## config.mk

```make
export PLATFORM = asap7
export DESIGN_NAME = fd_instr_queue
export DESIGN_NICKNAME = d
export VERILOG_FILES = /design/src/rtl/fd_pkg.sv /design/src/rtl/queue_ptr_ctrl.sv /design/src/rtl/fd_instr_queue.sv
export SDC_FILE = /design/constraint.sdc
export NUM_CORES = 1
export LEC_CHECK = 0
export BUFFER_PORTS_ARGS = -buffer_cell BUFx2_ASAP7_75t_R
export CAP_MARGIN = 20
export CORE_UTILIZATION = 30
export CORNER = TC
export DETAILED_ROUTE_END_ITERATION = 12
export GPL_ROUTABILITY_DRIVEN = 0
export RECOVER_POWER = 25
export SLEW_MARGIN = 0
export SYNTH_ARGS = -nofsm -noshare
export SYNTH_HDL_FRONTEND = slang
export SYNTH_SLANG_ARGS = --single-unit
export TNS_END_PERCENT = 30
```

## constraint.sdc

```tcl
# times in ps, capacitances in fF
create_clock -name iClk -period 231 [get_ports iClk]
set_input_delay 0 -clock iClk [delete_from_list [all_inputs] [get_ports iClk]]
set_output_delay 0 -clock iClk [all_outputs]
set_load 1 [all_outputs]
```

## src/rtl/fd_pkg.sv

```systemverilog
// Shared types for the fetch->decode boundary queue.
package fd_pkg;

  localparam int unsigned FD_XLEN = 32;
  localparam int unsigned FD_ILEN = 32;

  typedef struct packed {
    logic [FD_ILEN-1:0] instr;
    logic [FD_XLEN-1:0] pc;
    logic               take_jb;
  } fd_entry_t;

  // Bubble presented to decode when nothing is queued; matches a flushed F/D register.
  localparam fd_entry_t FD_BUBBLE = '0;

  function automatic bit isPow2(input int unsigned v);
    return (v != 0) && ((v & (v - 1)) == 0);
  endfunction

endpackage

```

## src/rtl/queue_ptr_ctrl.sv

```systemverilog
// Pointer/occupancy control for a power-of-two in-order queue with flush.
module queue_ptr_ctrl #(
  parameter  int unsigned DEPTH = 4,
  localparam int unsigned PTRW  = $clog2(DEPTH),
  localparam int unsigned CNTW  = $clog2(DEPTH + 1)
) (
  input  logic            iClk,
  input  logic            iRstN,
  input  logic            iValid,
  input  logic            iStall,
  input  logic            iFlush,
  output logic            oReady,
  output logic            oValid,
  output logic            oPush,
  output logic            oPop,
  output logic [PTRW-1:0] oWrPtr,
  output logic [PTRW-1:0] oRdPtr,
  output logic [CNTW-1:0] oCount
);

  logic [PTRW-1:0] wrPtr;
  logic [PTRW-1:0] rdPtr;
  logic [CNTW-1:0] count;

  // Handshake qualification from registered occupancy only; flush suppresses both sides.
  always_comb begin
    oReady = (count != CNTW'(DEPTH));
    oValid = (count != '0);
    oPush  = iValid & oReady & ~iFlush;
    oPop   = oValid & ~iStall & ~iFlush;
  end

  // Pointer and occupancy state; pointers wrap naturally since DEPTH is a power of two.
  always_ff @(posedge iClk or negedge iRstN) begin
    if (!iRstN) begin
      wrPtr <= '0;
      rdPtr <= '0;
      count <= '0;
    end else if (iFlush) begin
      wrPtr <= '0;
      rdPtr <= '0;
      count <= '0;
    end else begin
      if (oPush) wrPtr <= wrPtr + 1'b1;
      if (oPop)  rdPtr <= rdPtr + 1'b1;
      count <= count + CNTW'(oPush) - CNTW'(oPop);
    end
  end

  assign oWrPtr = wrPtr;
  assign oRdPtr = rdPtr;
  assign oCount = count;

endmodule

```

## src/rtl/fd_instr_queue.sv

```systemverilog
// Fetch->decode queue: DEPTH entries of {instruction, PC, predicted-take}, valid/ready in, stall/flush out.
module fd_instr_queue
  import fd_pkg::*;
#(
  parameter int unsigned XLEN  = 32,
  parameter int unsigned ILEN  = 32,
  parameter int unsigned DEPTH = 4
) (
  input  logic                       iClk,
  input  logic                       iRstN,
  input  logic                       iValidF,
  input  logic [ILEN-1:0]            iInstructionF,
  input  logic [XLEN-1:0]            iPCF,
  input  logic                       iTakeJBF,
  output logic                       oReadyF,
  input  logic                       iStallD,
  input  logic                       iFlushD,
  output logic                       oValidD,
  output logic [ILEN-1:0]            oInstructionD,
  output logic [XLEN-1:0]            oPCD,
  output logic                       oTakeJBD,
  output logic [$clog2(DEPTH+1)-1:0] oCount
);

  localparam int unsigned PTRW = $clog2(DEPTH);

  if (!isPow2(DEPTH) || DEPTH < 2) begin : gBadDepth
    $error("fd_instr_queue: DEPTH must be a power of two >= 2");
  end
  if (XLEN != FD_XLEN || ILEN != FD_ILEN) begin : gBadWidth
    $error("fd_instr_queue: XLEN/ILEN must match fd_entry_t field widths");
  end

  logic            push;
  logic            pop;
  logic [PTRW-1:0] wrPtr;
  logic [PTRW-1:0] rdPtr;
  fd_entry_t       mem [DEPTH];
  fd_entry_t       inEntry;
  fd_entry_t       headEntry;

  queue_ptr_ctrl #(.DEPTH(DEPTH)) uPtrCtrl (
    .iClk   (iClk),
    .iRstN  (iRstN),
    .iValid (iValidF),
    .iStall (iStallD),
    .iFlush (iFlushD),
    .oReady (oReadyF),
    .oValid (oValidD),
    .oPush  (push),
    .oPop   (pop),
    .oWrPtr (wrPtr),
    .oRdPtr (rdPtr),
    .oCount (oCount)
  );

  // Pack the fetch-side fields into one entry.
  always_comb begin
    inEntry         = FD_BUBBLE;
    inEntry.instr   = iInstructionF;
    inEntry.pc      = iPCF;
    inEntry.take_jb = iTakeJBF;
  end

  // Entry storage; contents are don't-care until written, so no reset.
  always_ff @(posedge iClk) begin
    if (push) mem[wrPtr] <= inEntry;
  end

  // Head presented to decode, forced to a bubble when empty.
  always_comb begin
    headEntry = FD_BUBBLE;
    if (oValidD) headEntry = mem[rdPtr];
  end

  assign oInstructionD = headEntry.instr;
  assign oPCD          = headEntry.pc;
  assign oTakeJBD      = headEntry.take_jb;

  // pop is only consumed by the pointer control; kept visible here for debug.
  logic unusedPop;
  assign unusedPop = pop;

endmodule

```

## asap7_excerpts/config.mk

```make
# From asap7/config.mk (excerpt)
# A value set with ?= is a default, which the design's own settings replace.
export DONT_USE_CELLS          = *x1p*_ASAP7* *xp*_ASAP7*
export DONT_USE_CELLS          += SDF* ICG*
export IO_PLACER_H             ?= M4
export IO_PLACER_V             ?= M5
export PLACE_DENSITY ?= 0.60
export MIN_ROUTING_LAYER       ?= M2
export MIN_CLK_ROUTING_LAYER   ?= M4
export MAX_ROUTING_LAYER       ?= M7
```

## asap7_excerpts/tech.lef

```lef
# From asap7/lef/asap7_tech_1x_201209.lef (excerpt)
LAYER M1
  TYPE ROUTING ;
  DIRECTION VERTICAL ;
  PITCH 0.036 ;
  WIDTH 0.018 ;
END M1
LAYER M2
  TYPE ROUTING ;
  DIRECTION HORIZONTAL ;
  WIDTH 0.018 ;
  PITCH 0.045 0.036 ;
END M2
LAYER M3
  TYPE ROUTING ;
  DIRECTION VERTICAL ;
  PITCH 0.036 ;
  WIDTH 0.018 ;
END M3
LAYER M4
  TYPE ROUTING ;
  DIRECTION HORIZONTAL ;
  PITCH 0.048 ;
  WIDTH 0.024 ;
END M4
LAYER M5
  TYPE ROUTING ;
  DIRECTION VERTICAL ;
  PITCH 0.048 ;
  WIDTH 0.024 ;
END M5
LAYER M6
  TYPE ROUTING ;
  DIRECTION HORIZONTAL ;
  PITCH 0.064 ;
  WIDTH 0.032 ;
END M6
LAYER M7
  TYPE ROUTING ;
  DIRECTION VERTICAL ;
  PITCH 0.064 ;
  WIDTH 0.032 ;
  TYPE ROUTING ;
  DIRECTION VERTICAL ;
END M7
# From asap7/lef/asap7sc7p5t_28_R_1x_220121a.lef (excerpt)
SITE asap7sc7p5t
  CLASS CORE ;
  SIZE 0.054 BY 0.270 ;
END asap7sc7p5t
```

## asap7_excerpts/setRC.tcl

```tcl
# From asap7/setRC.tcl (excerpt)
# kohm/um and fF/um, for estimates until the routed wires are extracted.
set_layer_rc -layer M2 -resistance 4.62311E-02 -capacitance 1.84542E-01
set_layer_rc -layer M3 -resistance 3.63251E-02 -capacitance 1.53955E-01
set_layer_rc -layer M4 -resistance 2.03083E-02 -capacitance 1.89434E-01
set_layer_rc -layer M5 -resistance 1.93005E-02 -capacitance 1.71593E-01
set_layer_rc -layer M6 -resistance 1.18619E-02 -capacitance 1.76146E-01
set_layer_rc -layer M7 -resistance 1.25311E-02 -capacitance 1.47030E-01
set_wire_rc -signal -resistance 3.23151E-02 -capacitance 1.73323E-01
set_wire_rc -clock -resistance 5.13971E-02 -capacitance 1.44549E-01
```

## asap7_excerpts/cells.lib

```liberty
/* Excerpt of the cell library that the flow read, with its values unchanged. It holds, for a
   selection of cell families, the type with the most instances after synthesis of the first run. It
   also covers part of the worst setup path after layout of the first run. Delay tables are given
   for some arcs of that path. Where several tables fit an arc's edges, the slowest sets its delay;
   tables that set no delay on this path are left out. The other tables are samples, cut to their
   first index points. All files have the units and conditions of the first. Everything else is left
   out. */
/* asap7/lib/NLDM/asap7sc7p5t_AO_RVT_TT_nldm_211120.lib.gz */
library (asap7sc7p5t_AO_RVT_TT_nldm_211120) {
  delay_model : table_lookup;
  capacitive_load_unit (1,ff);
  leakage_power_unit : "1pW";
  time_unit : "1ps";
  voltage_unit : "1V";
  nom_temperature : 25;
  nom_voltage : 0.7;
  operating_conditions (PVT_0P7V_25C) {
    process : 1;
    temperature : 25;
    voltage : 0.7;
  }
  power_lut_template (power_template_7x7_x1) {
    variable_1 : input_transition_time;
    variable_2 : total_output_net_capacitance;
  }
  cell (AO21x1_ASAP7_75t_R) {
    area : 0.08748;
    leakage_power () {
      value : 121.333;
    }
    pin (Y) {
      direction : output;
      function : "(A1 * A2) + (B)";
      internal_power () {
        related_pin : "B";
        when : "(!A1 * !A2)";
        rise_power (power_template_7x7_x1) {
          index_1 ("5, 10");
          index_2 ("0.72, 1.44, 2.88");
          values ( \
            "0.101072, 0.105126, 0.108445", \
            "0.096912, 0.100737, 0.104178" \
          );
        }
      }
    }
    pin (A1) {
      direction : input;
      capacitance : 0.556025;
    }
    pin (A2) {
      direction : input;
      capacitance : 0.57002;
    }
    pin (B) {
      direction : input;
      capacitance : 0.570737;
    }
  }
}
/* asap7/lib/NLDM/asap7sc7p5t_INVBUF_RVT_TT_nldm_220122.lib.gz */
library (asap7sc7p5t_INVBUF_RVT_TT_nldm_211120) {
  lu_table_template (delay_template_7x7_x1) {
    variable_1 : input_net_transition;
    variable_2 : total_output_net_capacitance;
  }
  cell (BUFx10_ASAP7_75t_R) {
    area : 0.20412;
    pin (Y) {
      direction : output;
      function : "A";
      timing () {
        related_pin : "A";
        timing_sense : positive_unate;
        timing_type : combinational;
        cell_fall (delay_template_7x7_x1) {
          index_1 ("5, 10, 20, 40, 80, 160, 320");
          index_2 ("5.76, 11.52, 23.04, 46.08, 92.16, 184.32, 368.64");
          values ( \
            "21.6777, 24.6511, 29.5356, 38.0035, 53.8344, 84.8502, 146.617", \
            "23.5471, 26.4885, 31.3623, 39.8417, 55.6574, 86.6947, 148.462", \
            "27.1776, 30.1376, 35.0221, 43.5095, 59.3371, 90.3602, 152.135", \
            "34.1834, 37.1681, 42.0433, 50.4936, 66.3514, 97.2964, 159.043", \
            "44.8089, 48.0645, 53.2207, 61.8474, 77.7196, 108.656, 170.195", \
            "59.4761, 63.0703, 68.6556, 77.7016, 93.6286, 124.613, 186.242", \
            "79.2877, 83.3689, 89.6327, 99.3516, 115.726, 146.59, 208.137" \
          );
        }
      }
    }
    pin (A) {
      direction : input;
      capacitance : 1.20694;
    }
  }
  cell (INVx1_ASAP7_75t_R) {
    area : 0.04374;
    leakage_power () {
      value : 51.1588;
    }
    pin (Y) {
      direction : output;
      function : "!A";
    }
    pin (A) {
      direction : input;
      capacitance : 0.619928;
    }
  }
}
/* asap7/lib/NLDM/asap7sc7p5t_OA_RVT_TT_nldm_211120.lib.gz */
library (asap7sc7p5t_OA_RVT_TT_nldm_211120) {
  lu_table_template (delay_template_7x7_x1) {
    variable_1 : input_net_transition;
    variable_2 : total_output_net_capacitance;
  }
  cell (OA211x2_ASAP7_75t_R) {
    area : 0.11664;
    pin (Y) {
      direction : output;
      function : "(A1 * B * C) + (A2 * B * C)";
      timing () {
        related_pin : "C";
        timing_sense : positive_unate;
        timing_type : combinational;
        when : "(A1 * A2 * B)";
        cell_fall (delay_template_7x7_x1) {
          index_1 ("5, 10, 20, 40, 80, 160, 320");
          index_2 ("1.44, 2.88, 5.76, 11.52, 23.04, 46.08, 92.16");
          values ( \
            "37.0058, 41.0607, 47.5157, 58.1901, 77.7215, 115.512, 190.652", \
            "38.6479, 42.7264, 49.1665, 59.8445, 79.4002, 117.215, 192.336", \
            "42.104, 46.1781, 52.5883, 63.3702, 82.926, 120.724, 195.861", \
            "49.774, 53.8421, 60.2916, 71.0875, 90.6308, 128.458, 203.58", \
            "64.0913, 68.2256, 74.6866, 85.4773, 104.973, 142.811, 217.838", \
            "86.499, 91.0953, 98.195, 109.334, 129.061, 166.855, 241.953", \
            "118.42, 123.889, 131.769, 143.737, 163.894, 201.632, 276.585" \
          );
        }
      }
    }
    pin (A1) {
      direction : input;
      capacitance : 0.488092;
    }
    pin (A2) {
      direction : input;
      capacitance : 0.516908;
    }
    pin (B) {
      direction : input;
      capacitance : 0.393812;
    }
    pin (C) {
      direction : input;
      capacitance : 0.404454;
    }
  }
  cell (OA21x2_ASAP7_75t_R) {
    area : 0.10206;
    leakage_power () {
      value : 177.822;
    }
    pin (Y) {
      direction : output;
      function : "(A1 * B) + (A2 * B)";
    }
    pin (A1) {
      direction : input;
      capacitance : 0.554684;
    }
    pin (A2) {
      direction : input;
      capacitance : 0.584891;
    }
    pin (B) {
      direction : input;
      capacitance : 0.572654;
    }
  }
}
/* asap7/lib/NLDM/asap7sc7p5t_SEQ_RVT_TT_nldm_220123.lib */
library (asap7sc7p5t_SEQ_RVT_TT_nldm_220123) {
  lu_table_template (delay_template_7x7) {
    variable_1 : input_net_transition;
    variable_2 : total_output_net_capacitance;
  }
  power_lut_template (passive_power_template_7x1) {
    variable_1 : input_transition_time;
  }
  cell (DFFASRHQNx1_ASAP7_75t_R) {
    area : 0.37908;
    pin (QN) {
      direction : output;
      function : "IQN";
      timing () {
        related_pin : "CLK";
        timing_sense : non_unate;
        timing_type : rising_edge;
        cell_fall (delay_template_7x7) {
          index_1 ("5, 10, 20, 40, 80, 160, 320");
          index_2 ("0.72, 1.44, 2.88, 5.76, 11.52, 23.04, 46.08");
          values ( \
            "52.3163, 58.133, 67.2161, 80.6453, 102.26, 141.037, 216.121", \
            "54.0278, 59.8579, 68.9454, 82.3745, 103.994, 142.767, 217.848", \
            "57.3852, 63.2169, 72.3062, 85.7377, 107.359, 146.133, 221.215", \
            "63.0432, 68.8819, 77.9739, 91.4094, 113.046, 151.79, 226.828", \
            "71.2421, 77.1001, 86.1947, 99.6339, 121.274, 160.028, 235.072", \
            "82.509, 88.3227, 97.4044, 110.844, 132.466, 171.227, 246.26", \
            "97.6352, 103.419, 112.47, 125.896, 147.549, 186.348, 261.403" \
          );
        }
      }
    }
    pin (CLK) {
      direction : input;
      capacitance : 0.462899;
    }
    pin (D) {
      direction : input;
      capacitance : 0.561679;
    }
    pin (RESETN) {
      direction : input;
      capacitance : 0.73979;
    }
    pin (SETN) {
      direction : input;
      capacitance : 1.07945;
    }
    ff (IQN,IQNN) {
      clear : "!SETN";
      clocked_on : "CLK";
      next_state : "!D";
      preset : "!RESETN";
    }
  }
  cell (DFFHQNx1_ASAP7_75t_R) {
    area : 0.2916;
    leakage_power () {
      value : 229.737;
    }
    pin (QN) {
      direction : output;
      function : "IQN";
    }
    pin (CLK) {
      direction : input;
      capacitance : 0.474736;
      internal_power () {
        when : "(!D * !QN)";
        fall_power (passive_power_template_7x1) {
          index_1 ("5, 10, 20");
          values ( \
            "0.573837, 0.570405, 0.564506" \
          );
        }
      }
    }
    pin (D) {
      direction : input;
      capacitance : 0.558822;
    }
    ff (IQN,IQNN) {
      clocked_on : "CLK";
      next_state : "!D";
    }
  }
}
```

# --- Word level (Yosys, flattened, before mapping) ---
# Memory sizes are Yosys's and may differ from the RTL's.
# Index checks and enable logic that the tools add are counted.
op_classes:
  mul: 0
  n_div: 0
  n_eq_ne: 1
  n_bitwise: 6
  order_cmp: 0
  n_reduce_logical: 3
  n_addsub: 4
  shift: 0
  n_mux: 8
op_table:
  columns: ["operator", "n"]
  rows:
  - ["$mux W65", 1]
  - ["$mux W2", 4]
  - ["$add A2 B1 Y2 const B", 2]
  - ["$and A1 B1 Y1", 4]
  - ["$reduce_bool A2 Y1", 2]
  - ["$add A3 B1 Y3", 1]
  - ["$mux W3", 1]
  - ["$ne A3 B3 Y1 const B", 1]
  - ["$reduce_bool A3 Y1", 1]
  - ["$sub A3 B1 Y3", 1]
  - ["$mux W1", 2]
  - ["$not A1 Y1", 2]
totals:
  latch_bits: 0
  register_bits: 7
  in_bits: 70
  mem_count: 1
  ramBits: 260
  mem_bits_ro: 0
mem_list:
  columns: ["memory", "depth", "width", "read_ports", "rd_clocked_by_memory_dff", "wr", "line_no", "text"]
  rows:
  - ["mem", 4, 65, 1, 0, 1, "fd_instr_queue.sv:38", "fd_entry_t mem [DEPTH];"]

# --- Logic depth before layout (Yosys ltp) ---
# Gate-level depths: netlist of the first run.
logic_depth:
  ltp_word: 6
  ltp_mapped: 8
  depth_no_buf: 4

# --- By module ---
# A second synthesis of the first run with hierarchy kept.
unflattened:
  hier_cells: 1500
  hier_area_um2: 185.035
by_module_without_submodules:
  columns: ["module", "n_inst", "area_each_um2", "cells_each"]
  rows:
  - ["fd_instr_queue", 1, 178.051, 1446]
  - ["queue_ptr_ctrl", 1, 6.984, 54]

# --- Worst setup path before layout of the first run ---
# OpenSTA, ideal clock, no wires.
synth_path:
  kind: "register to register"
  from: "register uPtrCtrl.count[0] (netlist: uPtrCtrl.oCount[0])"
  to: "memory mem[0][4] (netlist name)"
  slack_ps: -22.2
  path_stages_with_launch: 7
  t_arrival_ps: 233.2
  required_time_ps: 211.0
  synth_period_minus_slack_ps: 253.2
  cell_sequence: "DFFASRHQNx1 NAND2x2 OA21x2 BUFx3 BUFx2 AND3x1 AO21x1"
synth_between:
  elab_chain_len: 5
synth_lines:
  columns: ["item", "line_no", "text"]
  rows:
  - ["from (decl)", "queue_ptr_ctrl.sv:23", "logic [CNTW-1:0] count;"]
  - ["from (signal assigned)", "queue_ptr_ctrl.sv:46", "count <= count + CNTW'(oPush) - CNTW'(oPop);"]
  - ["$ne A3 B3 Y1", "queue_ptr_ctrl.sv:27", "oReady = (count != CNTW'(DEPTH));"]
  - ["$and A1 B1 Y1 (2 in series)", "queue_ptr_ctrl.sv:29", "oPush = iValid & oReady & ~iFlush;"]
  - ["$mux W1", "fd_instr_queue.sv:67", "if (push) mem[wrPtr] <= inEntry;"]
  - ["$mux W1 (implied by the code)", "fd_instr_queue.sv:67", null]
  - ["to (decl)", "fd_instr_queue.sv:38", null]
# Every way passes these cells.

# --- Final worst setup path of the first run ---
layout_path:
  from: "register uPtrCtrl.rdPtr[1] (netlist: uPtrCtrl.oRdPtr[1])"
  to: "output port oPCD[28]"
layout_between:
  elab_chain_len: 2
layout_lines:
  columns: ["item", "line_no", "text"]
  rows:
  - ["from (decl)", "queue_ptr_ctrl.sv:22", "logic [PTRW-1:0] rdPtr;"]
  - ["from (signal assigned)", "queue_ptr_ctrl.sv:45", "if (oPop) rdPtr <= rdPtr + 1'b1;"]
  - ["$mem_v2 Z4 W65", null, null]
  - ["$mux W65", "fd_instr_queue.sv:73", "if (oValidD) headEntry = mem[rdPtr];"]
  - ["to (decl)", "fd_instr_queue.sv:20", "output logic [XLEN-1:0] oPCD,"]
# Every way passes these cells.

# --- Use of the excerpt's cells after synthesis of the first run ---
synth_cells_by_type:
  columns: ["cell", "n", "area_um2"]
  rows:
  - ["DFFHQNx1", 260, 75.816]
  - ["INVx1", 202, 8.835]
  - ["AO21x1", 194, 16.971]
  - ["OA21x2", 134, 13.676]
  - ["OA211x2", 132, 15.396]
  - ["DFFASRHQNx1", 7, 2.654]
  - ["other types (26)", 564, 53.334]
  - ["total", 1493, 186.682]

# --- Slew, load and delay along the final worst setup path of the first run ---
# Loads are pin plus wire capacitance. Wire resistance can move a delay away from a plain table lookup.
layout_launch:
  kind: "register to output"
  launch_clock_arrival_ps: 84.6
layout_arcs:
  columns: ["cell", "arc", "edge_in_out", "input_wire_delay_ps", "in_slew_ps", "fanout", "output_load_fF", "arc_delay_ps"]
  rows:
  - ["DFFASRHQNx1", "CLK to QN", "rise to fall", 0.0, 16.8, 2, 2.50, 68.7]
  - ["BUFx10", "A to Y", "fall to fall", 0.2, 35.9, 65, 46.46, 39.0]
  - ["OA211x2", "C to Y", "fall to fall", 44.0, 140.4, 1, 0.72, 78.8]
  - ["OA21x2", "A2 to Y", "fall to fall", 0.1, 16.9, 1, 1.10, 26.4]
  - ["BUFx2", "A to Y", "fall to fall", 0.1, 10.1, 1, 1.40, 20.0]
layout_path_end:
  t_arrival_ps: 362.1
  required_time_ps: 231.0
  slack_ps: -131.1

==> summary.txt, run 1 <==
Worst setup EP type -> output port
share of cells above drive strength 1 -> 45.6%
Yosys cell types -> 32
drt drc -> 0
required time worst endpoint -> 231 ps
vias in the first global route -> 13700
global-route wire length before repair -> 7.31 mm
Max-Cap Viols -> 0
non-filler instance count after layout -> 2107
top_reg_cell synth -> DFFHQNx1
flops & latches, synth -> 267
CTS tree -> built
Inserted Clock Buffers -> 16
core area -> 618 µm²
GRT overflow -> 0
synthesis-to-finish area growth -> 28.6%
reg2reg setup slack -> -42 ps
Worst slew margin -> 54.2%
Tot Pwr -> 4.78 mW
Hold EP -> mem[2][56]
Pins Over Slew Limit -> 0
drt pass-1 iters -> 3
setup ws final -> -131 ps
violated checks -> negative setup slack
DP Cell Count -> 1748
final WL -> 5.26 mm
power per standard cell area -> 19900 mW/mm²
Setup TNS -> -10897 ps
worst flop-to-flop path startpoint -> uPtrCtrl.oWrPtr[0]
vias -> 15200
kind of critical path -> flip-flop to output port
RSZ-0062 raised after global routing -> yes
final hold vios -> 0
FP Rows -> 92
synthesized area -> 187 µm²
Synth top area share -> 40.6%
P_leak -> 235 nW
Syn Area/Cell -> 0.125 µm²
sequential share of the synthesized area -> 42.0%
Final min period -> 362 ps
Tcrit/Tclk final -> 157%
Detail Route Antenna Nets -> 0
startpoint types -> flip-flop
GR peak layer -> M2
hold path startpoint -> iInstructionF[23]
most frequent cell after synthesis -> DFFHQNx1
DIE HEIGHT -> 26.9 µm
Cells after Synth -> 1493
Reg2Reg Capture Point -> mem[2][59]
WHS Path Cells -> 6
clock-pin slew on the worst setup and hold paths -> 18 ps
critical path peak fanout -> 65
final worst clock skew -> 6.41 ps
R2R cell count -> 7
Yosys warning total -> 1
input/output buffers -> 139
M4 usage -> 1.43%
largest net degree at the start of global routing -> 66
Max Buffers Root-to-Sink -> 3
die area -> 726 µm²
initial DRC count -> 225
antenna cell count -> 0
status -> finished, violations left
H-tree Lvls -> 1
die width -> 26.9 µm
area leader, netlist -> DFFHQNx1
Commonest cells post-synth -> DFFHQNx1, INVx1, AO21x1
worst skew pair latency -> 85 ps
WL/cell -> 2.49 µm
clk sinks -> 267
Synth async-reset ratio -> 2.62%
Worst Max-Slew Pin Slew -> 147 ps
Peak VDD IR -> 6.36 mV
Top-Level Pins -> 140
nets@finish -> 1986
Critical Path AT -> 362 ps
Fmax -> 2760 MHz
synth top area cells -> DFFHQNx1, AO21x1, OA211x2
final setup vio count -> 330
M2 usage -> 19.7%
Initial Util -> 30.2%
Post-DP HPWL -> 2.89 mm
Via density -> 7.21
Total Routing Usage GR -> 7.73%
min-delay worst type -> input port to flip-flop
Root Driver -> BUFx8
GRT M3 Usage -> 15.4%
## cell type report
type | instances | area (µm²)
inverters | 204 | 9.13
repair buffers | 537 | 52.7
clock buffers | 25 | 5.82
flip-flops and latches | 267 | 78.5
tie cells | 7 | 0.306
multi-input cells | 883 | 88.3
fillers | 2933 | 378
well taps | 184 | 5.37
## registers in the layout (all words and copies together), names as in the netlist
| signal | count |
|---|---|
| uPtrCtrl.oWrPtr | 2 |
| uPtrCtrl.oRdPtr | 2 |
| mem | 260 |
| uPtrCtrl.oCount | 3 |
## worst max-delay path: stages (launching register included)
cell         delay, ps
DFFASRHQNx1         69
BUFx10              39
OA211x2             79
OA21x2              26
BUFx2               20
## worst max path at each step
| stage | startpoint | to | slack [ps] | cells past startpoint |
|---|---|---|---|---|
| after floorplan | uPtrCtrl.oCount[0] | mem[3][36] | -18 | 6 |
| after detailed placement | uPtrCtrl.oWrPtr[1] | mem[2][42] | -21 | 5 |
| after global placement | uPtrCtrl.oWrPtr[0] | mem[2][45] | -20 | 5 |
| after global routing | uPtrCtrl.oRdPtr[1] | oPCD[28] | -145 | 4 |
| final | uPtrCtrl.oRdPtr[1] | oPCD[28] | -131 | 4 |
| after CTS | uPtrCtrl.oRdPtr[0] | oPCD[11] | -93 | 6 |
## per-layer routing
layer | vias up | part of all wire, % | wire length, µm
M1 | 5858 | - | -
M2 | 8433 | 43 | 2260
M3 | 823 | 47 | 2460
M4 | 83 | 8.5 | 448
M5 | 0 | 1.6 | 86
M6 | 0 | 0 | 0
M7 | - | 0 | 0
## cell families (layout without fill, tap and decap cells)
| logic type | count (synthesis) | in the layout | synth area share [%] |
|---|---|---|---|
| compound gates | 533 | 533 | 29.3 |
| xor+xnor | 2 | 2 | 0.172 |
| buf+inv | 342 | 766 | 11.6 |
| flops | 267 | 267 | 42.0 |
| other cells | 1 | 7 | 0.0234 |
| simple gates | 348 | 348 | 16.9 |
## metrics by stage
| step | hold slack [ps] | setup slack, ps | util, % | instance area [µm²] |
|---|---|---|---|---|
| 5_1_grt | 2.62 | -145 | 38.8 | 240 |
| 2_1_floorplan | -21.2 | -17.7 | - | 188 |
| 3_5_place_dp | 1.98 | -21.1 | 32.1 | 199 |
| 4_1_cts | 2.00 | -92.8 | 36.8 | 227 |
| 3_3_place_gp | 1.47 | -19.7 | 32.1 | 199 |
| 6_report | 6.13 | -131 | 38.8 | 240 |
## where the power goes
group | internal (mW) | total (mW) | switching (mW) | leakage, nW
Sequential | 2.05 | 2.33 | 0.284 | 60.7
Combinational | 0.850 | 1.45 | 0.598 | 166
Clock | 0.512 | 0.993 | 0.481 | 8.77
Total | 3.41 | 4.78 | 1.36 | 235
## cell usage in the layout, fill, tap and decap left out, types with 6 or more instances in the layout
cell type    synthesis  final
BUFx2               95    378
DFFHQNx1           260    260
INVx1              202    198
AO21x1             194    194
OA21x2             134    134
OA211x2            132    132
NAND2x1            131    125
AND3x1              69     68
AOI21x1             66     66
OR4x1               66     66
BUFx3               24     64
NOR2x1              66     46
BUFx6f               8     42
BUFx12f              8     27
NOR2x2               0     20
BUFx16f              0     20
BUFx4f               2     12
BUFx10               0     11
NAND2x2              2      8
DFFASRHQNx1          7      7
TIEHIx1              1      7
OR3x1                6      6
## what timing repair did
| action | in CTS | in global routing |
|---|---|---|
| hold endpoints to repair | 274 | 0 |
| setup endpoints to repair | 320 | 332 |
| resized for setup | 50 | 161 |
| pin swaps | 2 | 29 |
| setup buffers | 5 | 17 |
| cloned | 4 | 32 |
| hold buffers | 276 | 0 |
Note: power is estimated with default switching activity, not from simulation.
==> run 2: changes to the inputs <==
--- a/config.mk
+++ b/config.mk
@@ -9,6 +9,7 @@
 export CAP_MARGIN = 20
 export CORE_UTILIZATION = 30
 export CORNER = TC
+export CTS_BUF_LIST = BUFx16f_ASAP7_75t_R
 export DETAILED_ROUTE_END_ITERATION = 12
 export GPL_ROUTABILITY_DRIVEN = 0
 export RECOVER_POWER = 25
==> run 2 against run 1 <==
The flow still finishes with violations (negative setup slack). Design area decreased by 1.1%. Combinational power about the same. Register-to-register slack improved by 7 ps. Die area unchanged. Setup slack improved by 53 ps. Wire length decreased by 0.29%. Hold slack got worse by 3.1 ps. Via count decreased by 0.93%. Critical path type unchanged. Critical endpoint is now oPCD[31].
==> summary.txt, run 2 (synthesis results as in run 1) <==
global-route wire length before repair -> 7.25 mm
setup ws final -> -77.8 ps
Worst path slowest cell -> DFFASRHQNx1
Flop pwr share -> 48.7%
CP bufs+invs -> 4
Total Routing Usage GR -> 7.70%
nets@finish -> 1929
Pint -> 3.42 mW
die width -> 26.9 µm
Final min period -> 309 ps
CTS tree -> built
status -> finished, violations left
CP Cell Sequence -> BUFx6f -> BUFx12f -> BUFx12f -> NAND2x2 -> OA211x2 -> OA21x2 -> BUFx3
Gate power share -> 30.4%
synthesis-to-finish area growth -> 27.2%
post-place instance area -> 199 µm²
startpoint types -> flip-flop
Worst Max-Slew Pin Slew -> 134 ps
H-tree Lvls -> 1
FILL cells -> 2925
Setup TNS -> -10992 ps
Initial Util -> 30.2%
Root Driver -> BUFx16f
P_sw -> 1.38 mW
Max-Cap Viols -> 0
DP Cell Count -> 1748
non-filler instance count after layout -> 2050
sw frac -> 28.7%
Worst setup EP type -> output port
Post-DP HPWL -> 2.89 mm
reg2reg setup slack -> -35 ps
worst skew pair latency -> 71 ps
WL/cell -> 2.56 µm
vias in the first global route -> 13500
Detail Route Antenna Nets -> 0
min-delay worst type -> input port to flip-flop
critical path peak fanout -> 8
required time worst endpoint -> 231 ps
worst flop-to-flop path startpoint -> uPtrCtrl.oCount[0]
clock-pin slew on the worst setup and hold paths -> 18 ps
Hold EP -> mem[2][56]
final worst clock skew -> 6.59 ps
FP Rows -> 92
initial DRC count -> 240
Critical Path AT -> 309 ps
violated checks -> negative setup slack
final setup vio count -> 330
core area -> 618 µm²
Reg2Reg Capture Point -> mem[0][31]
Via density -> 7.34
final WL -> 5.24 mm
P_leak -> 235 nW
commonest non-fill, non-tap cells in the layout -> BUFx2, DFFHQNx1, INVx1
die area -> 726 µm²
Top-Level Pins -> 140
WHS Path Cells -> 5
Worst slew margin -> 58.2%
most common cell after layout, fill and taps aside -> BUFx2
most used cell along the critical path -> BUFx12f
R2R cell count -> 7
kind of critical path -> flip-flop to output port
final hold vios -> 0
CP delay by family, top -> buffers and inverters
vias -> 15100
antenna cell count -> 0
Max Buffers Root-to-Sink -> 3
DIE HEIGHT -> 26.9 µm
largest net degree at the start of global routing -> 66
share of cells above drive strength 1 -> 44.3%
max reg flops -> 260
most flop-heavy register -> mem
Inserted Clock Buffers -> 16
clk sinks -> 267
GRT overflow -> 0
Tcrit/Tclk final -> 134%
Pins Over Slew Limit -> 0
Fmax -> 3240 MHz
drt drc -> 0
Clk pwr share -> 20.9%
RSZ-0062 raised after global routing -> yes
crit-path max cell delay -> 63 ps
Peak VDD IR -> 7.01 mV
drt pass-1 iters -> 4
input/output buffers -> 139
hold path startpoint -> iInstructionF[23]
post-route design area -> 238 µm²
power per standard cell area -> 20200 mW/mm²
## run 2: changes by cell type in the layout (fill, tap and decap cells not counted), moves of 3 or more
cell,before,now
BUFx3,64,83
BUFx6f,42,38
BUFx4f,12,3
BUFx8,4,0
BUFx10,11,8
BUFx12f,27,35
NAND2x2,8,19
INVx1,198,201
INVx2,2,9
BUFx2,378,301
NAND2x1,125,114
BUFx16f,20,23
## run 2: power by group through the flow
stage                     combinational (mW)  clock (mW)  sequential, mW
final                                   1.46        1.01            2.34
after global routing                    1.53        1.06            2.36
after CTS                               1.34        1.01            2.32
after detailed placement                1.25           0            2.36
after global placement                  1.24           0            2.36
after floorplan                         1.07           0            2.34
## run 2: final cells by class
cell class | instances | area (µm²) | share of cell area [%]
Clock buffer | 17 | 5.45 | 2.30
Clock inverter | 8 | 0.423 | 0.178
Inverter | 204 | 9.07 | 3.82
Multi-Input combinational cell | 884 | 88.9 | 37.4
Sequential cell | 267 | 78.5 | 33.0
Tap cell | 184 | 5.37 | 2.26
Tie cell | 7 | 0.306 | 0.129
Timing Repair Buffer | 479 | 49.5 | 20.8
## run 2: tightest hold or removal path: stages
cell and delay, ps:
BUFx2 15, BUFx2 17, BUFx2 17, BUFx2 21, AO21x1 21
## run 2: per-stage QoR
step / setup slack (ps) / power (mW) / hold slack, ps / util (%)
finish: -77.8 / 4.80 / 3.06 / 38.4
global route: -86.5 / 4.95 / 0.589 / 38.4
CTS: -79.9 / 4.68 / 0.0635 / 36.1
detailed placement: -21.1 / 3.61 / 1.98 / 32.1
global placement: -19.7 / 3.60 / 1.47 / 32.1
floorplan: -17.7 / 3.41 / -21.2 / -
## run 2: timing repair
action / in CTS / in global routing
resized for setup: 50 / 189
setup endpoints to repair: 317 / 329
setup buffers: 5 / 17
hold buffers: 218 / 0
endpoints found under the hold margin: 273 / 0
pin swaps: 2 / 92
gates cloned: 4 / 33
## run 2: how the worst max path moves through the flow
| stage | from | end | slack, ps | depth (start not counted) |
|---|---|---|---|---|
| after floorplan | uPtrCtrl.oCount[0] | mem[3][36] | -18 | 6 |
| after global placement | uPtrCtrl.oWrPtr[0] | mem[2][45] | -20 | 5 |
| after detailed placement | uPtrCtrl.oWrPtr[1] | mem[2][42] | -21 | 5 |
| after CTS | uPtrCtrl.oRdPtr[0] | oPCD[11] | -80 | 6 |
| after global routing | uPtrCtrl.oRdPtr[0] | oPCD[31] | -87 | 7 |
| final | uPtrCtrl.oRdPtr[0] | oPCD[31] | -78 | 7 |
## run 2: per-layer routing
| metal | wire length, µm | track usage [%] |
|---|---|---|
| M2 | 2240 | 19.7 |
| M5 | 83 | 1.04 |
| M6 | 0 | 0 |
| M7 | 0 | 0 |
| M4 | 444 | 1.44 |
| M3 | 2470 | 15.3 |
==> run 3: changes to the inputs <==
==> constraint.sdc (replaced) <==
# times in ps, capacitances in fF
create_clock -name iClk -period 301 [get_ports iClk]
set_input_delay 0 -clock iClk [delete_from_list [all_inputs] [get_ports iClk]]
set_output_delay 0 -clock iClk [all_outputs]
set_load 1 [all_outputs]
==> run 3 against run 2 <==
The flow still finishes with violations (negative setup slack). Count of clock-buffer cells in the layout increased by 1. Non-clock buffer count decreased by 6. Clock power decreased by 19%. Critical endpoint is now oPCD[19]. Via count decreased by 2.5%.
==> summary.txt, run 3 (synthesis results as in run 1) <==
status -> finished, violations left
violated checks -> negative setup slack
clock-pin slew on the worst setup and hold paths -> 16 ps
Detail Route Antenna Nets -> 0
die width -> 26.9 µm
Total Routing Usage GR -> 7.95%
M4 usage -> 2.06%
GRT overflow -> 0
Root Driver -> BUFx16f
largest net degree at the start of global routing -> 71
setup ws final -> -9.12 ps
antenna cell count -> 0
global-route wire length before repair -> 7.42 mm
DR WL M4 -> 490 µm
GRT M3 Usage -> 16.1%
final hold slack -> 4.90 ps
final WL -> 5.01 mm
vias in the first global route -> 13500
most common cell after layout, fill and taps aside -> BUFx2
Pint -> 2.66 mW
CTS tree -> built
P_leak -> 204 nW
power per standard cell area -> 16400 mW/mm²
reg2reg setup slack -> 2 ps
sw frac -> 28.7%
die area -> 726 µm²
share of cells above drive strength 1 -> 42.8%
Fmax -> 3220 MHz
RSZ-0062 raised after global routing -> yes
non-filler instance count after layout -> 2045
commonest non-fill, non-tap cells in the layout -> BUFx2, DFFHQNx1, INVx1
Critical Path AT -> 310 ps
Post-DP HPWL -> 2.80 mm
Clk pwr share -> 21.8%
Pins Over Slew Limit -> 0
max reg flops -> 260
final worst clock skew -> 7.53 ps
most flop-heavy register -> mem
critical path peak fanout -> 22
vias -> 14700
Worst slew margin -> 43.7%
Top-Level Pins -> 140
Tot Pwr -> 3.74 mW
Final min period -> 310 ps
Worst Max-Slew Pin Slew -> 180 ps
startpoint types -> flip-flop
drt drc -> 0
initial DRC count -> 298
wl on M2 -> 2.03 mm
M2 usage -> 19.4%
clk sinks -> 267
FP Rows -> 92
P_sw -> 1.07 mW
Via density -> 7.18
Tcrit/Tclk final -> 103%
Gate power share -> 30.4%
kind of critical path -> flip-flop to output port
synthesis-to-finish area growth -> 21.9%
post-place instance area -> 195 µm²
Worst setup EP type -> output port
input/output buffers -> 139
Inserted Clock Buffers -> 17
final setup vio count -> 46
DP Cell Count -> 1721
drt pass-1 iters -> 4
final hold vios -> 0
post-route design area -> 228 µm²
Initial Util -> 30.2%
core area -> 618 µm²
H-tree Lvls -> 1
required time worst endpoint -> 301 ps
worst skew pair latency -> 70 ps
WL/cell -> 2.45 µm
nets@finish -> 1923
Max-Cap Viols -> 0
Setup TNS -> -138 ps
M3 WL post-DR -> 2.40 mm
Peak VDD IR -> 4.98 mV
min-delay worst type -> input port to async pin
Max Buffers Root-to-Sink -> 3
Flop pwr share -> 47.8%
DIE HEIGHT -> 26.9 µm
GR peak layer -> M2
FILL cells -> 2949
==> run 3: metal layers <==
layer  vias up  share of wire [%]
M1        5733                  -
M2        8017                 41
M3         848                 48
M4          83                9.8
M5           0                1.7
M6           0                  0
M7           -                  0
==> run 3: cell type report <==
class	count	area [µm²]	area share, %
tie	7	0.306	0.135
sequential	267	78.5	34.5
tap	184	5.37	2.36
multi-input combinational	883	87.3	38.4
clock buffer	18	5.77	2.54
inverter	204	9.01	3.96
clock inverter	9	0.846	0.372
timing repair buffer	473	40.5	17.8
==> run 3: power groups by stage <==
stage / logic, mW / registers [mW] / clock network (mW)
after floorplan: 0.812 / 1.80 / 0
after global placement: 0.937 / 1.81 / 0
after detailed placement: 0.946 / 1.81 / 0
after CTS: 1.12 / 1.78 / 0.819
after global routing: 1.20 / 1.80 / 0.851
final: 1.14 / 1.79 / 0.814
==> run 3: worst max-delay path, stage by stage (launching register included) <==
cell and delay, ps:
DFFASRHQNx1 62, BUFx3 29, BUFx6f 24, BUFx8 33
OA211x2 36, OA21x2 27, BUFx2 21
==> run 3: path summary, 6_finish.rpt <==
check | cells past startpoint | end | start
worst max-delay path | 6 | oPCD[19] | uPtrCtrl.oRdPtr[0]
worst min-delay path | 6 | uPtrCtrl.oCount[0] | iRstN
worst max register to register | 6 | mem[2][34] | uPtrCtrl.oWrPtr[1]
worst min register to register | 2 | mem[1][19] | mem[1][19]
max in group asynchronous | 6 | uPtrCtrl.oCount[2] | iRstN
min in group iClk | 5 | mem[1][48] | iInstructionF[15]
==> run 3: repair_timing <==
item	4_1_cts	5_1_grt
hold buffers	272	0
pin swaps	3	6
setup buffers	9	4
cloned	6	7
endpoints found under the hold margin	274	0
endpoints found under the setup margin	66	77
gates resized for setup	35	33
==> run 3: metrics by stage <==
step           utilization [%]  worst slack [ps]
2_1_floorplan                -              47.8
3_3_place_gp              31.5              19.4
3_5_place_dp              31.5              17.6
4_1_cts                   36.4             -9.71
5_1_grt                   36.8             -18.9
6_report                  36.8             -9.12
